## src/rtl/alu_operand_buffer.sv

```systemverilog
// Two-entry in-order operand buffer in front of the ALU: holds {A, B, opcode}
// sets, flags opcodes the ALU does not define, and counts issued entries.
module alu_operand_buffer (
    input  logic        clk,
    input  logic        reset,
    input  logic        in_valid,
    output logic        in_ready,
    input  logic [31:0] in_a,
    input  logic [31:0] in_b,
    input  logic [2:0]  in_op,
    input  logic        flush,
    output logic        out_valid,
    input  logic        out_ready,
    output logic [31:0] A,
    output logic [31:0] B,
    output logic [2:0]  ALUOp,
    output logic        out_illegal,
    output logic [31:0] issued_cnt
);

    typedef struct packed {
        logic [31:0] a;
        logic [31:0] b;
        logic [2:0]  op;
    } entry_t;

    logic [1:0]  count_q, count_d;
    entry_t      head_q, head_d;
    entry_t      tail_q, tail_d;
    logic [31:0] issued_q, issued_d;
    logic        push, pop;
    entry_t      in_entry;

    assign in_entry  = '{a: in_a, b: in_b, op: in_op};
    assign in_ready  = (count_q != 2'd2) & ~flush;
    assign out_valid = (count_q != 2'd0);
    assign push      = in_valid & in_ready;
    // flush wins over a coincident pop, so such a pop is never counted.
    assign pop       = out_valid & out_ready & ~flush;

    always_comb begin
        // NOTE: every signal gets a default first so no path can infer a latch.
        count_d  = count_q;
        head_d   = head_q;
        tail_d   = tail_q;
        issued_d = issued_q;

        if (flush) begin
            count_d = 2'd0;
        end else begin
            if (pop) head_d = tail_q;
            if (push) begin
                // The new entry becomes the head when the buffer is, or is about to be, empty.
                if (count_q == 2'd0 || (count_q == 2'd1 && pop)) head_d = in_entry;
                else                                              tail_d = in_entry;
            end
            count_d  = count_q + 2'(push) - 2'(pop);
            issued_d = issued_q + 32'(pop);
        end
    end

    always_ff @(posedge clk or posedge reset) begin
        // NOTE: the entry storage is reset too, so no stale operands survive a reset.
        if (reset) begin
            count_q  <= '0;
            head_q   <= '0;
            tail_q   <= '0;
            issued_q <= '0;
        end else begin
            // NOTE: non-blocking assignments keep all state updates on the same edge.
            count_q  <= count_d;
            head_q   <= head_d;
            tail_q   <= tail_d;
            issued_q <= issued_d;
        end
    end

    // Stale entry contents are masked so an empty buffer drives zeros to the ALU.
    assign A           = out_valid ? head_q.a  : 32'd0;
    assign B           = out_valid ? head_q.b  : 32'd0;
    assign ALUOp       = out_valid ? head_q.op : 3'd0;
    assign out_illegal = out_valid & (ALUOp == 3'b110 || ALUOp == 3'b111);
    assign issued_cnt  = issued_q;

endmodule

```

## config.mk

```make
export PLATFORM = asap7
export DESIGN_NAME = alu_operand_buffer
export DESIGN_NICKNAME = d
export VERILOG_FILES = /design/src/rtl/alu_operand_buffer.sv
export SDC_FILE = /design/constraint.sdc
export NUM_CORES = 1
export LEC_CHECK = 0
export ABC_AREA = 1
export CAP_MARGIN = 20
export CELL_PAD_IN_SITES_DETAIL_PLACEMENT = 1
export CELL_PAD_IN_SITES_GLOBAL_PLACEMENT = 2
export CORE_ASPECT_RATIO = 2
export CORE_MARGIN = 1.2
export CORE_UTILIZATION = 43
export CORNER = TC
export DETAILED_ROUTE_END_ITERATION = 8
export DONT_BUFFER_PORTS = 1
export GPL_TIMING_DRIVEN = 0
export PLACE_DENSITY_LB_ADDON = 0.1
export SKIP_CTS_REPAIR_TIMING = 1
export SYNTH_ARGS = -nofsm -noshare
export SYNTH_HDL_FRONTEND = slang
export SYNTH_SLANG_ARGS = --single-unit
```

## constraint.sdc

```tcl
# times in ps, capacitances in fF
create_clock -name clk -period 847 [get_ports clk]
set_input_delay 254.1 -clock clk [delete_from_list [all_inputs] [get_ports clk]]
set_output_delay 254.1 -clock clk [all_outputs]
set_load 2 [all_outputs]
```

Word level (Yosys, flattened, before mapping)
Index checks and enable logic that the tools add are counted.
- register bits after elaboration: 168
- output and inout bits: 102
- add/sub/neg operators: 3
- equal/unequal tests: 4
- muxes and demuxes: 7
- bitwise operators: 7
- reductions and logical operators: 6
- operators by type and width (cell ; number):
    67-bit two-way mux ; 3
    32-bit two-way mux ; 2
    32-bit by 1-bit adder with 32-bit output ; 1
    3-bit == test, second input constant ; 2
    1-bit bitwise AND ; 5
    3-bit two-way mux ; 1
    3-bit AND reduction ; 1
    2-bit by 1-bit adder with 2-bit output ; 1
    2-bit by 1-bit == test with 1-bit output, second input constant ; 1
    2-bit zero test ; 1
    1-bit logical OR ; 2
    2-bit two-way mux ; 1
    2-bit != test, second input constant ; 1
    1-bit NOT ; 2
    2-bit nonzero test ; 1
    2-bit by 1-bit subtractor with 2-bit output ; 1
    1-bit logical AND ; 1

Depth between registers and ports, before layout
Gate-level depths: netlist of the first run.
- word-level depth: 7
- depth in mapped cells: 10
- gate-level depth less buffers: 8

Worst setup path before layout of the first run
OpenSTA, ideal clock, no wires.
- path type: input -> output
- from: input port flush
- to: output port in_ready
- data arrival time: 295.3 ps
- required time: 592.9 ps
- path slack: 297.6 ps
- stages on the path: 2
- buffers on the path: 1
- path through: BUFx6f AOI21x1
- longest elaborated chain between the ends: 2
- ends and longest elaborated chain (item ; RTL line ; RTL):
    start, declared ; 11 ; input logic flush,
    1-bit NOT (no source line) ; -- ;
    1-bit bitwise AND ; 35 ; assign in_ready = (count_q != 2'd2) & ~flush;
    end, declared ; 7 ; output logic in_ready,
No other way between the ends.

Worst setup path in the final report of the first run
- from: register count_q[0]
- to: output port ALUOp[0]
- longest elaborated chain between the ends: 2
- ends and longest elaborated chain (item ; RTL line ; RTL):
    start, declared ; 27 ; logic [1:0] count_q, count_d;
    start signal, assigned ; 71 ; count_q <= count_d;
    2-bit nonzero test ; 36 ; assign out_valid = (count_q != 2'd0);
    3-bit two-way mux ; 81 ; assign ALUOp = out_valid ? head_q.op : 3'd0;
    end, declared ; 16 ; output logic [2:0] ALUOp,
No other way between the ends.

==> summary.txt, run 1 <==
Detailed routing
  – Remaining DRCs: 0
  – M3 WL: 1.79 mm
  – First-pass DRT Iterations: 4
  – Routed wire per std cell: 2.56 um
  – Iter 0 DRT Violations: 160
  – DR vias/cell: roughly 6.7
  – Vias after detailed routing: 8,656
  – M4 routed WL: 346 um
  – Post-route antenna net violation count: 0
  – Routed WL: 3.31 mm
  – Wl on M2: around 1.0 mm

Cells and area
  – Most common cell after layout, fill and taps aside: NOR2x1
  – Syn-to-layout area delta: 15.8%
  – Final cell count without fillers: 1,290
  – Fin area: 154 um^2
  – Net total in the final layout: around 1,200
  – Fraction of layout cells with a size suffix above 1: 19.6%
  – Inserted Diodes: 0
  – Most frequent cells in the layout: 171 x NOR2x1, 168 x DFFASRHQNx1, 168 x TIEHIx1, 138 x AO21x1, 97 x NAND2x1
  – Post-layout util: 50.5%

Placed design
  – Half-perimeter wire length after placement: 2.52 mm
  – Dpl cells: 1,258
  – Port bufs: 0
  – Pre-CTS setup slack: roughly 290 ps
  – DP Area: 146 um^2
  – Routability cong.: about 0.56

Die
  – I/O Pins: 174
  – Die X: 14.8 um
  – Core area: 304 um^2
  – Die H: between 20 and 30 um
  – Die area: 403 um^2
  – Row count: 91
  – Initial Util: 43.6%

Timing
  – Slew @ Worst Pin: about 100 ps
  – Clock Skew: 11.0 ps
  – Slew Limit Fails: 0
  – Setup repair after global routing missed its margin: no
  – Rel. slew slack: 67.6%
  – Setup violations, final: 0
  – Shortest period the worst path allows: 588 ps
  – Final setup margin: 259 ps
  – Total Neg Setup Slack: 0 ps
  – Crit share post-route: a little over two thirds
  – Max Clk Rate: approximately 1700 MHz
  – Hold Vio Cnt, Final: 0

Global routing
  – Total global-route track usage: between 10% and 20%
  – First-pass GRT wire length: 4.94 mm
  – Vias in the first global route: approximately 8,500
  – Grt ovf: 0
  – Largest net degree at the start of global routing: 53

Pwr
  – Power Dens Cells: 5720 nW/um^2
  – VDD IR max: approximately 0.0017 V
  – Leakage power: about 110 nW

Logic synthesis
  – Mean Syn Cell Area: approximately 0.15 um^2
  – Synthesized flop and latch total: 168
  – YS warnings: 1
  – Unique masters post-synth: 31
  – Cell Area, Synth: 133 um^2
  – Register area share after synthesis: 48.0%
  – Syn Inst Count: 906

CTS
  – CTS tree: built
  – CTS root buffer: BUFx8
  – CTS Buf Count: 17
  – Maximum clock path buffer count: 2
  – Clock Latency Late Sink: ~83 ps
  – Num Clock Sinks: 168
  – H-tree depth: 4
  – Clk slew on worst S/H paths: 14 ps

Setup path
  – Worst setup EP type: output port
  – Worst EP arrival: 334 ps
  – Setup CP Type: flop to output port
  – Startpoint types: flop
  – WP data required: 593 ps
  – Worst-path fanout max: 10

Run status
  – Status: finished, final reports clean

Flow run
  – Maxcap violations: 0

Worst hold path
  – Hold Crit Class: flop to flop
-- area by class of cell --
class	instances	area [um^2]
fillers	1991	150
flip-flops and latches	168	63.7
multi-input cells	630	60.4
tie cells	168	7.35
plain buffers	61	6.30
clock buffers	21	6.07
well taps	182	5.31
inverters	46	2.14
repair buffers	3	1.20
clock inverters	11	1.06
-- sequential cells by signal (all words and copies together), names as in the netlist --
signal,flops
count_q,2
tail_q,67
head_q,67
issued_cnt,32
-- cell usage after synthesis (all sizes together) --
cell | number | area (um^2)
AND4 | 1 | 0.102
OR5 | 1 | 0.117
OA21 | 67 | 6.84
NAND2 | 97 | 8.49
NOR3 | 11 | 1.90
AO21 | 138 | 12.1
AND2 | 19 | 1.78
OR2 | 1 | 0.0875
OR4 | 1 | 0.102
TIEHI | 1 | 0.0437
XOR2 | 26 | 4.17
DFFASRHQN | 168 | 63.7
AOI21 | 3 | 0.350
NOR2 | 173 | 15.3
INV | 46 | 2.10
AND3 | 76 | 6.65
NAND3 | 12 | 2.06
OAI21 | 3 | 0.350
AOI22 | 1 | 0.146
BUF | 61 | 6.30
-- path summary, 6_finish.rpt --
check / start / to / slack [ps] / depth (start not counted)
min reg2reg: issued_cnt[8] / issued_cnt[8] / 70 / 1
min: issued_cnt[8] / issued_cnt[8] / 70 / 1
max: count_q[0] / ALUOp[0] / 259 / 5
max in group asynchronous: reset / head_q[45] / 532 / 3
min in group asynchronous: reset / head_q[54] / 167 / 1
max reg2reg: count_q[1] / head_q[2] / 534 / 8
-- critical path, stage by stage (launching register included) --
cell and delay [ps]:
DFFASRHQNx1 54, BUFx3 26, AND2x4 31, BUFx2 45, BUFx2 56, NOR2x1 33
-- through the flow --
stage / total power [mW] / hold WS (ps)
floorplan: 0.588 / 65.0
global placement: 0.615 / 69.1
detailed placement: 0.618 / 69.9
CTS: 0.883 / 70.2
global route: 0.906 / 71.3
finish: 0.878 / 70.0
-- cell families after synthesis --
kind of cell           share of synthesized area (%)
XOR/XNOR                                        3.15
other                                         0.0330
AO/OA/AOI/OAI                                   14.9
flip-flops                                      48.0
AND/OR/NAND/NOR                                 27.5
buffers and inverters                           6.33
-- power by group --
group	leakage (nW)	total [mW]	internal [mW]	switching, mW
Clock	10.8	0.265	0.158	0.107
Sequential	30.7	0.371	0.319	0.0519
Combinational	65.7	0.242	0.123	0.119
-- layer usage --
metal  global-route usage [%]  vias to the layer above  share of wire, %
M1                          -                     3148                 -
M2                       18.2                     4972                32
M3                       22.9                      436                54
M4                       4.81                      100                10
M5                       3.11                        0               3.8
M6                          0                        0                 0
M7                          0                        -                 0
(Power assumes the default switching activity.)
==> run 2, diff against run 1 <==
==> constraint.sdc (replaced) <==
# times in ps, capacitances in fF
create_clock -name clk -period 600 [get_ports clk]
set_input_delay 180 -clock clk [delete_from_list [all_inputs] [get_ports clk]]
set_output_delay 180 -clock clk [all_outputs]
set_load 2 [all_outputs]
==> run 2 against run 1 <==
Utilization barely moved; largest cell class unchanged; first-iteration DRC count down 4.4%; die area is the same; setup slack got worse by 170 ps; design area barely moved; via count is 0.44% lower; combinational power up 41%.
==> summary.txt, run 2 (same netlist as run 1, synthesis figures left out) <==
Timing
  – Max Clk Rate: 1970 MHz
  – Rel. slew slack: 60.6% (was 67.6%)
  – Hold Vio Cnt, Final: 0 (unchanged)
  – Final setup margin: 92.1 ps (was 259 ps)
  – Setup repair after global routing missed its margin: no (unchanged)
  – Slew @ Worst Pin: 126 ps (was 104 ps)
  – Shortest period the worst path allows: approximately 510 ps
  – Total Neg Setup Slack: 0 ps (unchanged)
  – Setup violations, final: 0 (unchanged)
  – Crit share post-route: about 85%
  – Slew Limit Fails: 0 (unchanged)
  – Clock Skew: 7.34 ps (was 11.0 ps)

Global routing
  – Total global-route track usage: 10.2% (was 10.1%)
  – Vias in the first global route: 8,478 (was 8,520)
  – Largest net degree at the start of global routing: 54 (was 53)
  – First-pass GRT wire length: 4.99 mm (was 4.94 mm)
  – Grt ovf: 0 (unchanged)

Cells and area
  – Fin area: 153 um^2 (was 154 um^2)
  – Most common cell after layout, fill and taps aside: NOR2x1 (unchanged)
  – Post-layout util: 50.5% (about the same)
  – Fillers: 2,024 (was 1,991)
  – Syn-to-layout area delta: 15.8% (about the same)
  – Final cell count without fillers: 1,289 (was 1,290)
  – Most frequent cells in the layout: 171 x NOR2x1, 168 x DFFASRHQNx1, 168 x TIEHIx1, 138 x AO21x1, 97 x NAND2x1 (unchanged)
  – Inserted Diodes: 0 (unchanged)
  – Net total in the final layout: 1,167 (unchanged)
  – Fraction of layout cells with a size suffix above 1: 19.5% (was 19.6%)

Placed design
  – Pre-CTS setup slack: 171 ps (was 291 ps)
  – Dpl cells: 1,258 (unchanged)
  – Half-perimeter wire length after placement: 2.53 mm (was 2.52 mm)
  – Routability cong.: 0.564 (was 0.559)
  – DP Area: 147 um^2 (was 146 um^2)
  – Port bufs: 0 (unchanged)

Setup path
  – Worst EP arrival: 328 ps (was 334 ps)
  – Startpoint types: flop (unchanged)
  – WP data required: 420 ps (was 593 ps)
  – Worst setup EP type: output port (unchanged)
  – Worst-path fanout max: 10 (unchanged)
  – Flop2flop setup slack: 278 ps (was 534 ps)
  – Setup CP Type: flop to output port (unchanged)

Die
  – Initial Util: 43.6% (unchanged)
  – Die area: 403 um^2 (unchanged)
  – Row count: 91 (unchanged)
  – Die X: 14.8 um (unchanged)
  – I/O Pins: 174 (unchanged)
  – Core area: 304 um^2 (unchanged)
  – Die H: 27.2 um (unchanged)

CTS
  – Maximum clock path buffer count: 2 (unchanged)
  – CTS Buf Count: 17 (unchanged)
  – CTS root buffer: BUFx8 (unchanged)
  – Clock Latency Late Sink: 81 ps (was 83 ps)
  – Clk slew on worst S/H paths: 14 ps (about the same)
  – Num Clock Sinks: 168 (unchanged)
  – CTS tree: built (unchanged)
  – H-tree depth: 4 (unchanged)

Detailed routing
  – Routed wire per std cell: 2.57 um (was 2.56 um)
  – Iter 0 DRT Violations: 153 (was 160)
  – M3 WL: 1.76 mm (was 1.79 mm)
  – Vias after detailed routing: 8,618 (was 8,656)
  – First-pass DRT Iterations: 4 (unchanged)
  – Routed WL: 3.31 mm (about the same)
  – Post-route antenna net violation count: 0 (unchanged)
  – Wl on M2: 1.06 mm (was 1.05 mm)
  – M4 routed WL: 341 um (was 346 um)
  – Remaining DRCs: 0 (unchanged)
  – DR vias/cell: 6.69 (was 6.71)

Run status
  – Status: finished, final reports clean (unchanged)

Flow run
  – Maxcap violations: 0 (unchanged)

Worst hold path
  – Hold Crit Class: flop to flop (unchanged)

Pwr
  – Power Dens Cells: 8030 nW/um^2 (was 5720 nW/um^2)
  – Leakage power: 107 nW (about the same)
  – VDD IR max: 0.00260 V (was 0.00172 V)
==> run 2: cell types whose count changed in the layout (fill, tap and decap cells not counted) <==
cell / before / now
INVx4: 9 / 3
BUFx8: 3 / 5
BUFx24: 2 / 3
BUFx10: 2 / 1
INVx6: 3 / 1
INVx3: 1 / 3
BUFx16f: 17 / 16
BUFx2: 26 / 30
==> run 2: metal layers <==
metal  GRT usage, %  vias to the layer above  share of wire, %
M1                -                     3147                 -
M2             19.4                     4946                32
M3             22.3                      434                53
M4             4.68                       91                10
M5             3.37                        0               4.3
M6                0                        0                 0
M7                0                        -                 0
==> run 2: critical path, cell delays in order, from the launching register on <==
cell and delay (ps):
DFFASRHQNx1 54, BUFx3 27, AND2x4 30, BUFx2 43, BUFx2 56, NOR2x1 33
==> run 2: area by class of cell <==
| class | instances | area (um^2) | share of cell area (%) |
|---|---|---|---|
| Buffer | 61 | 6.30 | 4.10 |
| Tie cell | 168 | 7.35 | 4.79 |
| Inverter | 46 | 2.16 | 1.41 |
| Sequential cell | 168 | 63.7 | 41.5 |
| Timing Repair Buffer | 3 | 1.31 | 0.855 |
| Clock buffer | 26 | 6.50 | 4.24 |
| Multi-Input combinational cell | 630 | 60.4 | 39.4 |
| Tap cell | 182 | 5.31 | 3.46 |
| Clock inverter | 5 | 0.437 | 0.285 |
==> run 2: where the power goes <==
group	switching [mW]	internal (mW)	total (mW)
Combinational	0.167	0.173	0.341
Sequential	0.0737	0.450	0.524
Clock	0.140	0.227	0.367
==> run 2: final timing paths <==
path,start,to,cells past startpoint
setup / recovery,count_q[0],B[29],5
hold reg to reg,issued_cnt[8],issued_cnt[8],1
max in group asynchronous,reset,tail_q[60],3
setup reg to reg,issued_cnt[1],issued_cnt[25],6
hold / removal,issued_cnt[8],issued_cnt[8],1
min in group asynchronous,reset,issued_cnt[8],1
==> run 2: per-stage QoR <==
stage          hold WS (ps)  power (mW)
3_3_place_gp           69.3       0.865
5_1_grt                71.6        1.27
6_report               69.4        1.23
2_1_floorplan          65.0       0.828
3_5_place_dp           70.0       0.871
4_1_cts                69.8        1.24
==> run 3, diff against run 2 <==
--- a/config.mk
+++ b/config.mk
@@ -5,13 +5,13 @@
 export SDC_FILE = /design/constraint.sdc
 export NUM_CORES = 1
 export LEC_CHECK = 0
-export ABC_AREA = 1
+export ABC_AREA = 0
 export CAP_MARGIN = 20
 export CELL_PAD_IN_SITES_DETAIL_PLACEMENT = 1
 export CELL_PAD_IN_SITES_GLOBAL_PLACEMENT = 2
 export CORE_ASPECT_RATIO = 2
 export CORE_MARGIN = 1.2
-export CORE_UTILIZATION = 43
+export CORE_UTILIZATION = 42
 export CORNER = TC
 export DETAILED_ROUTE_END_ITERATION = 8
 export DONT_BUFFER_PORTS = 1
==> constraint.sdc (replaced) <==
# times in ps, capacitances in fF
create_clock -name clk -period 510 [get_ports clk]
set_input_delay 153 -clock clk [delete_from_list [all_inputs] [get_ports clk]]
set_output_delay 153 -clock clk [all_outputs]
set_load 2 [all_outputs]
==> run 3 against run 2 <==
Clock-buffer cell count is 2 lower; non-clock buffer count is 9 lower; synthesized area is 8.3% lower; largest cell class unchanged; highest routed layer unchanged.
==> summary.txt, run 3 <==
Run status
  – Status: finished, final reports clean (unchanged)

Die
  – Die X: 14.4 um (was 14.8 um)
  – Initial Util: 42.7% (was 43.6%)
  – Row count: 88 (was 91)
  – Die H: 26.5 um (was 27.2 um)
  – Die area: 382 um^2 (was 403 um^2)
  – Core area: 285 um^2 (was 304 um^2)
  – I/O Pins: 174 (unchanged)

Timing
  – Rel. slew slack: 58.3% (was 60.6%)
  – Hold Vio Cnt, Final: 0 (unchanged)
  – Shortest period the worst path allows: 488 ps
  – Clock Skew: 6.40 ps (was 7.34 ps)
  – Slew @ Worst Pin: 133 ps (was 126 ps)
  – Setup repair after global routing missed its margin: no (unchanged)
  – Max Clk Rate: 2050 MHz
  – Crit share post-route: a little over nine tenths
  – Setup violations, final: 0 (unchanged)
  – Total Neg Setup Slack: 0 ps (unchanged)
  – Slew Limit Fails: 0 (unchanged)

Setup path
  – Worst EP arrival: 335 ps (was 328 ps)
  – WP data required: 357 ps (was 420 ps)
  – Flop2flop setup slack: 142 ps (was 278 ps)
  – Slowest stage delay, CP: 80 ps (was 56 ps)
  – R2R Path Start: count_q[1] (was issued_cnt[1])
  – CP max-delay cell: DFFASRHQNx1 (was BUFx2)
  – Setup CP Type: flop to output port (unchanged)
  – WP buf/inv: 3 (unchanged)
  – Startpoint types: flop (unchanged)
  – R2r endpoint: head_q[44] (was issued_cnt[25])
  – Worst-path fanout max: 19 (was 10)
  – Worst setup EP type: output port (unchanged)
  – Cell family with most CP delay: buffers and inverters (unchanged)
  – Worst-path cell chain: AND2x2 > BUFx6f > BUFx2 > OR3x1 > INVx1 (was BUFx3 > AND2x4 > BUFx2 > BUFx2 > NOR2x1)
  – R2r worst-path depth: 8 (was 6)

Detailed routing
  – Vias after detailed routing: 7,920 (was 8,618)
  – Routed wire per std cell: 2.40 um (was 2.57 um)
  – First-pass DRT Iterations: 4 (unchanged)
  – Remaining DRCs: 0 (unchanged)
  – Routed WL: 2.89 mm (was 3.31 mm)
  – DR vias/cell: 6.57 (was 6.69)
  – Iter 0 DRT Violations: 143 (was 153)
  – Post-route antenna net violation count: 0 (unchanged)

Logic synthesis
  – Largest cells by area after synthesis: DFFASRHQNx1 52%, NAND2x1 9.7%, OA211x2 6.5% (was DFFASRHQNx1 48%, NOR2x1 11%, AO21x1 9.1%)
  – Synth Flop Type: DFFASRHQNx1 (unchanged)
  – Synthesized flop and latch total: 168 (unchanged)
  – Top-count cell post-synth: DFFASRHQNx1 (was NOR2x1)
  – Register area share after synthesis: 52.4% (was 48.0%)
  – Syn Inst Count: 830 (was 906)
  – Unique masters post-synth: 21 (was 31)
  – Post-synth top cells: 168 x DFFASRHQNx1, 135 x NAND2x1, 108 x INVx1 (was 171 x NOR2x1, 168 x DFFASRHQNx1, 138 x AO21x1)
  – Cell Area, Synth: 122 um^2 (was 133 um^2)
  – Mean Syn Cell Area: 0.147 um^2 (was 0.146 um^2)
  – Largest area contributor in the netlist: DFFASRHQNx1 (unchanged)
  – Area share of the largest cell type after synthesis: 52.4% (was 48.0%)
  – YS warnings: 1 (unchanged)
  – Fraction of registers with async set/reset: 100% (unchanged)

CTS
  – CTS Buf Count: 17 (unchanged)
  – CTS tree: built (unchanged)
  – Clock Latency Late Sink: 80 ps (was 81 ps)
  – H-tree depth: 4 (unchanged)
  – CTS root buffer: BUFx8 (unchanged)
  – Num Clock Sinks: 168 (unchanged)
  – Maximum clock path buffer count: 2 (unchanged)
  – Clk slew on worst S/H paths: 13 ps (was 14 ps)

Worst hold path
  – Hold Crit Class: input port to asynchronous set/reset pin (was flop to flop)

Global routing
  – Total global-route track usage: 9.38% (was 10.2%)
  – M4 usage: 5.19% (was 4.68%)
  – Vias in the first global route: 7,924 (was 8,478)
  – GR Util M2: 17.7% (was 19.4%)
  – First-pass GRT wire length: 4.46 mm (was 4.99 mm)
  – M3 usage: 19.4% (was 22.3%)
  – Grt ovf: 0 (unchanged)
  – Most used routing layer: M3 (unchanged)
  – Largest net degree at the start of global routing: 66 (was 54)

Cells and area
  – Syn-to-layout area delta: 16.7% (was 15.8%)
  – Fillers: 1,877 (was 2,024)
  – Post-layout util: 49.8% (was 50.5%)
  – Fraction of layout cells with a size suffix above 1: 25.3% (was 19.5%)
  – Final cell count without fillers: 1,206 (was 1,289)
  – Net total in the final layout: 1,089 (was 1,167)
  – Most frequent cells in the layout: 168 x DFFASRHQNx1, 168 x TIEHIx1, 135 x NAND2x1, 107 x INVx1 (was 171 x NOR2x1, 168 x DFFASRHQNx1, 168 x TIEHIx1, 138 x AO21x1, 97 x NAND2x1)
  – Inserted Diodes: 0 (unchanged)

Pwr
  – VDD IR max: 0.00243 V (was 0.00260 V)
  – Leakage power: 90.0 nW (was 107 nW)
  – Power Dens Cells: 8590 nW/um^2 (was 8030 nW/um^2)

Placed design
  – Half-perimeter wire length after placement: 2.15 mm (was 2.53 mm)
  – Dpl cells: 1,175 (was 1,258)
  – Routability cong.: 0.547 (was 0.564)
  – Port bufs: 0 (unchanged)

Flow run
  – Maxcap violations: 0 (unchanged)
[run 3: power breakdown]
group          internal, mW  switching [mW]
Combinational         0.146           0.123
Sequential            0.449          0.0688
Clock                 0.264           0.169
[run 3: metal layers]
layer	wire length [um]	up-vias	part of all wire, %
M7	0	-	0
M6	0	0	0
M5	147	0	5.1
M4	315	105	11
M3	1450	390	50
M2	979	4531	34
M1	-	2894	-
[run 3: how the worst max path moves through the flow]
stage | from | end | slack (ps) | cells past startpoint
3_3_place_gp | reset | head_q[61] | 50 | 1
6_report | count_q[1] | out_illegal | 22 | 5
2_1_floorplan | flush | issued_cnt[14] | 127 | 6
5_1_grt | count_q[1] | out_illegal | 7 | 5
3_5_place_dp | count_q[1] | B[27] | 96 | 5
4_1_cts | count_q[1] | B[27] | 10 | 5
[run 3: layout make-up]
class | count | area, um^2 | area share [%]
Tie cell | 168 | 7.35 | 5.18
Inverter | 108 | 4.78 | 3.37
Buffer | 53 | 3.94 | 2.77
Clock inverter | 8 | 0.744 | 0.524
Sequential cell | 168 | 63.7 | 44.9
Multi-Input combinational cell | 499 | 49.1 | 34.6
Clock buffer | 24 | 6.28 | 4.43
Tap cell | 176 | 5.13 | 3.62
Timing Repair Buffer | 2 | 0.875 | 0.616
[run 3: cell families after synthesis]
family          count (synthesis)  share of synthesized area (%)
simple gates                  259                           19.0
compound gates                215                           18.1
flops                         168                           52.4
buf+inv                       162                           7.18
xor+xnor                       25                           3.32
other cells                     1                         0.0360
[run 3: metrics by stage]
step	worst slack, ps	cell area (um^2)	power [mW]	hold slack [ps]
CTS	9.50	142	1.23	65.2
finish	21.7	142	1.22	62.2
floorplan	127	129	0.762	65.4
detailed placement	95.5	135	0.795	70.2
global route	6.92	142	1.26	59.9
global placement	50.2	134	0.791	70.1
